## src/rtl/pc_next_unit.sv

```systemverilog
// pc_next_unit
// ------------
// Program-counter register and branch-resolution stage of the RV32 core.
// Resolves BGE/BNE branches from the ALU flags, selects the next PC source,
// holds the PC register, and runs a fixed-length flush window after every
// redirect so that wrong-path instructions already fetched are squashed.
//
// Optional feature macro: PC_MISALIGN_CHECK_EN
//   defined   : a taken branch to a target with [1:0] != 0 is not followed;
//               o_misaligned is set (sticky until reset) and the FSM halts.
//   undefined : target bits [1:0] are forced to zero on load, o_misaligned
//               is tied to 0 and no HALT state exists.
//
// Parameters:
//   RESET_PC      PC value loaded on reset.
//   FLUSH_CYCLES  cycles o_flush stays high after a redirect (1..7).
//
// Ports:
//   i_clk            core clock, rising edge
//   i_reset          synchronous active-high reset
//   i_stall          hazard stall; freezes PC and flush counter
//   i_branch         decoded instruction is a conditional branch
//   i_encoded_branch branch kind: 0 = BGE, 1 = BNE (may be X if i_branch=0)
//   i_zero           rs1 == rs2
//   i_less           signed rs1 < rs2
//   i_branch_target  branch target address from EX
//   o_pc             registered program counter (fetch address)
//   o_pc_plus4       combinational PC + 4 (modulo 2^32)
//   o_pc_source      combinational; 1 = next PC is the branch target
//   o_flush          registered; squash IF/ID and ID/EX
//   o_misaligned     sticky misaligned-target flag
module pc_next_unit #(
  parameter logic [31:0] RESET_PC     = 32'h0000_0000,
  parameter int unsigned FLUSH_CYCLES = 2
) (
  input  logic        i_clk,
  input  logic        i_reset,
  input  logic        i_stall,
  input  logic        i_branch,
  input  logic        i_encoded_branch,
  input  logic        i_zero,
  input  logic        i_less,
  input  logic [31:0] i_branch_target,
  output logic [31:0] o_pc,
  output logic [31:0] o_pc_plus4,
  output logic        o_pc_source,
  output logic        o_flush,
  output logic        o_misaligned
);

  localparam int unsigned      CNT_W    = $clog2(FLUSH_CYCLES + 1);
  localparam logic [CNT_W-1:0] CNT_LOAD = CNT_W'(FLUSH_CYCLES - 1);
  localparam logic [CNT_W-1:0] CNT_ZERO = {CNT_W{1'b0}};
  localparam logic [CNT_W-1:0] CNT_ONE  = CNT_W'(1);

  typedef enum logic [1:0] {
    ST_RUN   = 2'b00,
`ifdef PC_MISALIGN_CHECK_EN
    ST_HALT  = 2'b10,
`endif
    ST_FLUSH = 2'b01
  } state_t;

  state_t            r_state;
  state_t            w_state_next;
  logic [31:0]       r_pc;
  logic [31:0]       w_pc_next;
  logic [31:0]       w_pc_plus4;
  logic [31:0]       w_target;
  logic [CNT_W-1:0]  r_cnt;
  logic [CNT_W-1:0]  w_cnt_next;
  logic              r_flush;
  logic              w_taken;
  logic              w_run_go;
  logic              w_redirect;
  logic              w_halt_req;

  // Gate on i_branch first so an X branch kind cannot leak into taken.
  assign w_taken    = i_branch ? (i_encoded_branch ? ~i_zero : ~i_less) : 1'b0;
  assign w_run_go   = (r_state == ST_RUN) & ~i_stall & w_taken;
  assign w_pc_plus4 = r_pc + 32'd4;
  // Low bits are always cleared; in the checked build a misaligned target
  // never reaches the load path anyway.
  assign w_target   = i_branch_target & 32'hFFFF_FFFC;

`ifdef PC_MISALIGN_CHECK_EN
  assign w_halt_req = w_run_go & (i_branch_target[1:0] != 2'b00);
`else
  assign w_halt_req = 1'b0;
`endif
  assign w_redirect = w_run_go & ~w_halt_req;

  // State register plus PC, flush counter and registered Flush.
  always_ff @(posedge i_clk) begin
    if (i_reset) begin
      r_state <= ST_RUN;
      r_pc    <= RESET_PC;
      r_cnt   <= CNT_ZERO;
      r_flush <= 1'b0;
    end else begin
      r_state <= w_state_next;
      r_pc    <= w_pc_next;
      r_cnt   <= w_cnt_next;
      r_flush <= (w_state_next == ST_FLUSH);
    end
  end

  // Next-state logic.
  always_comb begin
    w_state_next = r_state;
    case (r_state)
      ST_RUN: begin
        if (w_halt_req) begin
`ifdef PC_MISALIGN_CHECK_EN
          w_state_next = ST_HALT;
`else
          w_state_next = ST_RUN;
`endif
        end else if (w_redirect) begin
          w_state_next = ST_FLUSH;
        end else begin
          w_state_next = ST_RUN;
        end
      end
      ST_FLUSH: begin
        // Branch inputs belong to squashed instructions and are ignored here.
        if (!i_stall && (r_cnt == CNT_ZERO)) begin
          w_state_next = ST_RUN;
        end else begin
          w_state_next = ST_FLUSH;
        end
      end
`ifdef PC_MISALIGN_CHECK_EN
      ST_HALT: begin
        w_state_next = ST_HALT;
      end
`endif
      default: begin
        w_state_next = ST_RUN;
      end
    endcase
  end

  // Datapath outputs: next PC and flush counter.
  always_comb begin
    w_pc_next  = r_pc;
    w_cnt_next = r_cnt;
    case (r_state)
      ST_RUN: begin
        if (i_stall) begin
          w_pc_next = r_pc;
        end else if (w_redirect) begin
          w_pc_next  = w_target;
          w_cnt_next = CNT_LOAD;
        end else if (w_halt_req) begin
          w_pc_next = r_pc;
        end else begin
          w_pc_next = w_pc_plus4;
        end
      end
      ST_FLUSH: begin
        if (i_stall) begin
          w_pc_next = r_pc;
        end else begin
          w_pc_next = w_pc_plus4;
          if (r_cnt != CNT_ZERO) begin
            w_cnt_next = r_cnt - CNT_ONE;
          end else begin
            w_cnt_next = r_cnt;
          end
        end
      end
      default: begin
        w_pc_next = r_pc;
      end
    endcase
  end

`ifdef PC_MISALIGN_CHECK_EN
  logic r_misaligned;

  // Sticky misaligned flag, cleared only by reset.
  always_ff @(posedge i_clk) begin
    if (i_reset) begin
      r_misaligned <= 1'b0;
    end else if (w_halt_req) begin
      r_misaligned <= 1'b1;
    end else begin
      r_misaligned <= r_misaligned;
    end
  end

  assign o_misaligned = r_misaligned;
`else
  assign o_misaligned = 1'b0;
`endif

  assign o_pc        = r_pc;
  assign o_pc_plus4  = w_pc_plus4;
  assign o_pc_source = w_redirect;
  assign o_flush     = r_flush;

endmodule

```

## config.mk

```make
export PLATFORM = ihp-sg13g2
export DESIGN_NAME = pc_next_unit
export DESIGN_NICKNAME = d
export VERILOG_FILES = /design/src/rtl/pc_next_unit.sv
export SDC_FILE = /design/constraint.sdc
export NUM_CORES = 1
export LEC_CHECK = 0
export BUFFER_PORTS_ARGS = -buffer_cell sg13g2_buf_2
export CAP_MARGIN = 10
export CORE_MARGIN = 20
export CORE_UTILIZATION = 52
export DETAILED_ROUTE_END_ITERATION = 8
export GPL_ROUTABILITY_DRIVEN = 0
export PLACE_DENSITY = 0.88
export SKIP_LAST_GASP = 1
export SYNTH_ARGS = -nofsm -noshare
export SYNTH_HDL_FRONTEND = slang
export SYNTH_SLANG_ARGS = --single-unit
```

## constraint.sdc

```tcl
create_clock -name i_clk -period 1.8 [get_ports i_clk]
set_input_delay 0.36 -clock i_clk [delete_from_list [all_inputs] [get_ports i_clk]]
set_output_delay 0.36 -clock i_clk [all_outputs]
set_load 0.005 [all_outputs]
```

==> flow_metrics.tcl, run 1 <==
set metrics [dict create \
    status "finished, violations left" \
    failed_checks "setup timing" \
    rsz0062_at_grt "true" \
    crit_fanout 4 \
    path_clk_slew_ps 40 \
    initial_utilization_pct 54.92 \
    fp.dieH_um 135.4 \
    cp_data_required_time_ps 1440 \
    endpoint_kind "output port" \
    postSynthAreaPerCell_sq_um 14.05 \
    htree_levels 3 \
    yosys-top-cells-area "dfrbpq_1 34%, xnor2_1 7.1%, a21oi_1 6.7%" \
    yosys-top-cells-count "35 x a21oi_1, 33 x dfrbpq_1, 24 x buf_1" \
    final_nets 566 \
    io_buffer_count 98 \
    relSlewSlack_pct 90.47 \
    antenna_found_initial 0 \
    drt_iter0_drc 349 \
    vias_per_cell 6.186 \
    hold_viol_final 0 \
    hpwl_mm 10.37 \
    synth_top_area_share_pct 34.14 \
    synth_area_sq_um 4736 \
    die_area_sq_um 18340 \
    clkSinkCount 33 \
    yosysMostFrequentCell "a21oi_1" \
    num_vias 3291 \
    ant_nets 0 \
    cts_hold_buf 0 \
    synth_top_area_cell "dfrbpq_1" \
    worstSetupPathType "reg2out" \
    grt_pass1_wl_mm 19.96 \
    skew_ps 8.019 \
    routed_wl_mm 13.80 \
    syn_inst 337 \
    io_pins 106 \
    hold_path.class "reg2reg" \
    period_needed_ps 1801 \
    setup_viol_count_final 1 \
    clk_path_buf_depth 2 \
    layout_setup_ws_ps -1.266 \
    drc_errors 0 \
    drv_fanout 0 \
    final_cells 532 \
    first_global_vias 2966 \
    worstPathArrival_ps 1440 \
    ys_types 32 \
    worstSetupStartpointType "flop" \
    tap_cells 0 \
    first_pass_iters 5 \
    tns_ps -1.266 \
    cts-root-buf "buf_4" \
    core_area_sq_um 8622 \
    rows 24 \
    ys.flop_type "dfrbpq_1" \
    power_density_nw_per_um2 267.0 \
    dp_cells 491 \
    ys_seq_area_share_pct 34.14 \
    die_w_um 135.4 \
    grt_max_degree 9 \
    area_growth_pct 36.36 \
    clk_latency_ps 220 \
    drive_above_1_share_pct 25.19 \
    maxCapViolations 0 \
    ys_ff_latch 33 \
    wl_per_cell_um 25.93 \
    irDropWorstVdd_mv 2.869 \
    grt_use_total_pct 9.859 \
    diodes 0 \
    worst_pin_slew_ps 239.0 \
    overflow 0 \
    finish.utilization_pct 74.89 \
    fin_crit_sh_pct 100.1 \
    numCtsBuffers 9 \
    yosys_warnings 1 \
    leakagePower_nw 175.3 \
    cts_tree "built" \
    maxSlewViolCount 0 \
    clock.fmax_mhz 555.2 \
]
[worst paths after layout]
path	slack, ps	startpoint	to	cells past startpoint
worst max-delay path	-1	o_pc[5]	o_pc_plus4[31]	8
worst min-delay path	310	r_cnt[1]	r_cnt[1]	2
worst min register to register	310	r_cnt[1]	r_cnt[1]	2
worst max register to register	300	o_flush	o_pc[9]	8
[per-stage QoR]
step           hold slack [ps]  power, mW  area (sq um)  worst slack [ps]
3_5_place_dp             291.0      1.322          6015             49.71
4_1_cts                  302.0      1.709          6278             2.759
6_report                 305.3      1.724          6457            -1.266
2_1_floorplan            265.5      1.201          4997             282.0
5_1_grt                  296.8      1.789          6457            -111.8
3_3_place_gp             277.6      1.312          6015             75.32
[power by group]
group	total, mW	internal, mW	switching, mW
Clock	0.404	0.195	0.209
Combinational	0.265	0.123	0.142
Sequential	1.06	1.03	0.0214
[cells in the final DEF, fill, tap and decap left out]
cell type and instances:
a221oi_1 1, or2_1 3, o21ai_1 22, nor2_2 1
a21oi_1 35, buf_1 61, a21o_1 7, mux2_1 12
nand3b_1 4, nand2_1 22, and2_1 14, a22oi_1 16
nand2b_1 5, nand3_1 11, xnor2_1 23, dfrbpq_2 5
nor2b_1 2, tiehi 33, xor2_1 6, buf_4 12
nor3_2 1, tielo 5, or4_2 1, and4_1 3
or3_1 12, nor2_1 13, nor3_1 14, buf_2 109
nor4_2 4, nor4_1 7, or4_1 2, dfrbpq_1 28
nand4_1 19, and3_1 1, inv_1 17, buf_8 1
[repair_timing]
action                     in CTS  in global routing
hold endpoints to repair        0                  0
setup endpoints to repair      17                 19
gates resized for setup         5                 13
setup buffers                   8                 17
pin swaps                       4                 10
[state kept, by name (all words and copies together) (netlist names)]
| name | flops |
|---|---|
| o_flush | 1 |
| o_pc | 30 |
| r_cnt | 2 |
[layout make-up]
| class | count | area, sq um |
|---|---|---|
| Clock buffer | 9 | 130.6 |
| Clock inverter | 7 | 38.10 |
| Multi-Input combinational cell | 261 | 2834 |
| Tie cell | 38 | 275.8 |
| Fill cell | 396 | 2165 |
| Sequential cell | 33 | 1626 |
| Timing Repair Buffer | 174 | 1499 |
| Inverter | 10 | 54.43 |
[per-layer routing]
metal	part of all wire (%)	vias to the layer above	wire length, um	track usage, %
Metal5	0.44	-	61	0
Metal4	7.9	12	1090	0
Metal3	39	229	5422	13.44
Metal2	52	1463	7220	27.85
Metal1	-	1587	-	-
[critical path, stage by stage (launching register included)]
cell and delay [ps]:
dfrbpq_2 190, nand4_1 120, buf_4 110, nor4_2 150, buf_2 140, buf_1 90
nand4_1 190, xnor2_1 140, buf_2 90
[cells by family (layout without fill, tap and decap cells)]
group | after synthesis | count (layout) | share of synthesized area, %
flip-flops | 33 | 33 | 34.14
buffers and inverters | 41 | 200 | 6.399
other | 2 | 38 | 0.3066
XOR/XNOR | 29 | 29 | 8.890
AND/OR/NAND/NOR | 139 | 139 | 28.89
multiplexers | 12 | 12 | 4.598
AO/OA/AOI/OAI | 81 | 81 | 16.77
Power figures use the tool's default switching activity.
==> run 2: changes to the inputs <==
Settings changed: ABC_AREA from default to 1, CORE_UTILIZATION 52 to 50, RECOVER_POWER from default to 100.
==> run 2 against run 1 <==
The run still ends with setup timing unresolved; synthesized area shrank 15%; setup slack worse by 970 ps; sequential power is essentially flat; largest cell class unchanged.
==> flow_metrics.tcl, run 2 <==
set metrics [dict create \
    initial_utilization_pct 54.03 \
    yosys-top-cells-count "60 x a21oi_1, 47 x inv_1, 44 x nand2_1" \
    clk_latency_ps 220 \
    power_density_nw_per_um2 285.9 \
    ys_types 28 \
    hold_viol_final 0 \
    yosys-top-cells-area "dfrbpq_1 40%, a21oi_1 14%, nand2_1 8.0%" \
    leakagePower_nw 134.0 \
    hold_ws_ps 297.3 \
    layout_common_cells "104 x buf_2, 81 x buf_1, 58 x a21oi_1" \
    p_sw_uw 346.8 \
    ys_seq_area_share_pct 40.30 \
    worst_pin_slew_ps 193.6 \
    reg2reg_slack_ps -700 \
    worstSetupPathType "reg2out" \
    relSlewSlack_pct 92.28 \
    wl_per_cell_um 22.91 \
    core_area_sq_um 7425 \
    combPwrFrac_pct 14.5 \
    layout_setup_ws_ps -970.7 \
    first_pass_iters 4 \
    cp_slowest_cell "nand4_1" \
    area_growth_pct 46.77 \
    yosys_warnings 1 \
    rows 22 \
    p_clk_share_pct 23.2 \
    tns_ps -18290 \
    grt_use_total_pct 9.968 \
    wl_metal4_um 903 \
    ys.flop_type "dfrbpq_1" \
    crit_fanout 8 \
    cp.depth 17 \
    overflow 0 \
    hpwl_mm 8.588 \
    grt_max_degree 9 \
    first_global_vias 2745 \
    maxSlewViolCount 0 \
    cp_data_required_time_ps 1440 \
    worstSetupStartpointType "flop" \
    synth_top_area_cell "dfrbpq_1" \
    worstPathArrival_ps 2410 \
    final_cells 519 \
    path_clk_slew_ps 40 \
    routed_wl_mm 11.89 \
    cp_top_family "simple AND/OR/NAND/NOR gates" \
    hold_path.class "in2reg" \
    power.share.switching_pct 20.61 \
    io_buffer_count 98 \
    rsz0062_at_grt "true" \
    metal3WireLength_mm 4.474 \
    postSynthAreaPerCell_sq_um 13.37 \
    period_needed_ps 2771 \
    clk_path_buf_depth 2 \
    drc_errors 0 \
    cts_hold_buf 0 \
    path_buf_inv 4 \
    final_nets 553 \
    drt_iter0_drc 135 \
    drive_above_1_share_pct 27.17 \
    io_pins 106 \
    num_vias 2693 \
    internal_power_mw 1.336 \
    crit_chain "nand2_2, nor3_2, nand4_1, nor3_2, nand4_1, nor3_2, nand4_1, buf_2, nor3_2, nand4_1, nor3_2, buf_8, nand3_1, nand2_1, nand2_2, inv_1, buf_2" \
    r2r_end "o_pc[23]" \
    path_common_cell "nor3_2" \
    grt_pass1_wl_mm 18.12 \
    synth_area_sq_um 4012 \
    r2r_start "o_pc[3]" \
    seq_power_share_pct 62.4 \
    yosysMostFrequentCell "a21oi_1" \
    setup_viol_count_final 33 \
    endpoint_kind "output port" \
    antenna_found_initial 0 \
    clock.fmax_mhz 360.9 \
    die_area_sq_um 16790 \
    fin_crit_sh_pct 153.9 \
    maxCapViolations 0 \
    drv_fanout 0 \
    diodes 0 \
    tap_cells 0 \
    syn_inst 300 \
    ant_nets 0 \
    wirelength_metal2_mm 6.515 \
    cts_tree "built" \
    cts-root-buf "buf_4" \
    layout_commonest_cell "buf_2" \
    critical_path.endpoint "o_pc_plus4[29]" \
    vias_per_cell 5.189 \
    htree_levels 3 \
    r2r_cells 20 \
    failed_checks "setup timing" \
    startpoint "o_pc[3]" \
    largest_register_ffs 30 \
    numCtsBuffers 9 \
    synth_top_area_share_pct 40.30 \
    clkSinkCount 33 \
    dp_cells 476 \
    ys_ff_latch 33 \
    status "finished, violations left" \
    die_w_um 129.6 \
    fp.dieH_um 129.6 \
    irDropWorstVdd_mv 2.670 \
    skew_ps 4.605 \
    max_stage_delay_ps 210 \
]
run 2: metal layers:
layer,GRT usage (%),share of wire (%)
Metal2,28.51,55
Metal3,13.03,38
Metal4,0.3747,7.6
Metal5,0,0
run 2: layout make-up:
class / count / area [sq um]
timing repair buffer: 190 / 1649
inverter: 48 / 266.7
tie: 38 / 275.8
sequential: 33 / 1620
fill: 344 / 1537
clock buffer: 9 / 130.6
multi-input combinational: 194 / 1907
clock inverter: 7 / 38.10
run 2: worst min-delay path by stage:
stage                     startpoint       end  slack [ps]  cells after the start
final                        i_reset   o_pc[5]         300                      2
after global routing         i_reset   o_pc[5]         270                      2
after CTS                    i_reset   o_pc[5]         280                      2
after detailed placement    r_cnt[1]  r_cnt[1]         280                      1
after global placement      r_cnt[1]  r_cnt[1]         280                      1
after floorplan             r_cnt[1]  r_cnt[1]         270                      1
run 2: what timing repair did:
action / CTS / global route
pin swaps: 1 / 16
setup buffers: 60 / 23
endpoints found under the setup margin: 28 / 46
gates resized for setup: 3 / 22
run 2: cell families (layout without fill, tap and decap cells):
logic type,after synthesis,count (layout),share of synthesized area [%]
AO/OA/AOI/OAI,95,95,22.57
AND/OR/NAND/NOR,82,82,17.82
buffers and inverters,71,254,12.71
flip-flops,33,33,40.30
XOR/XNOR,16,16,5.789
other,2,38,0.3618
multiplexers,1,1,0.4523
run 2: metrics by stage:
stage / total power, mW / util (%) / worst slack [ps] / cell area (sq um)
floorplan: 1.176 / - / -781.7 / 4284
global placement: 1.277 / 73.17 / -353.6 / 5432
detailed placement: 1.286 / 73.17 / -465.9 / 5432
CTS: 1.674 / 81.21 / -674.2 / 6029
global route: 1.750 / 79.30 / -1127 / 5888
finish: 1.683 / 79.30 / -970.7 / 5888
run 2: power groups by stage:
stage	clock (mW)	combinational, mW	sequential, mW
floorplan	0	0.115	1.06
global placement	0	0.219	1.06
detailed placement	0	0.226	1.06
CTS	0.391	0.235	1.05
global route	0.429	0.270	1.05
finish	0.390	0.243	1.05
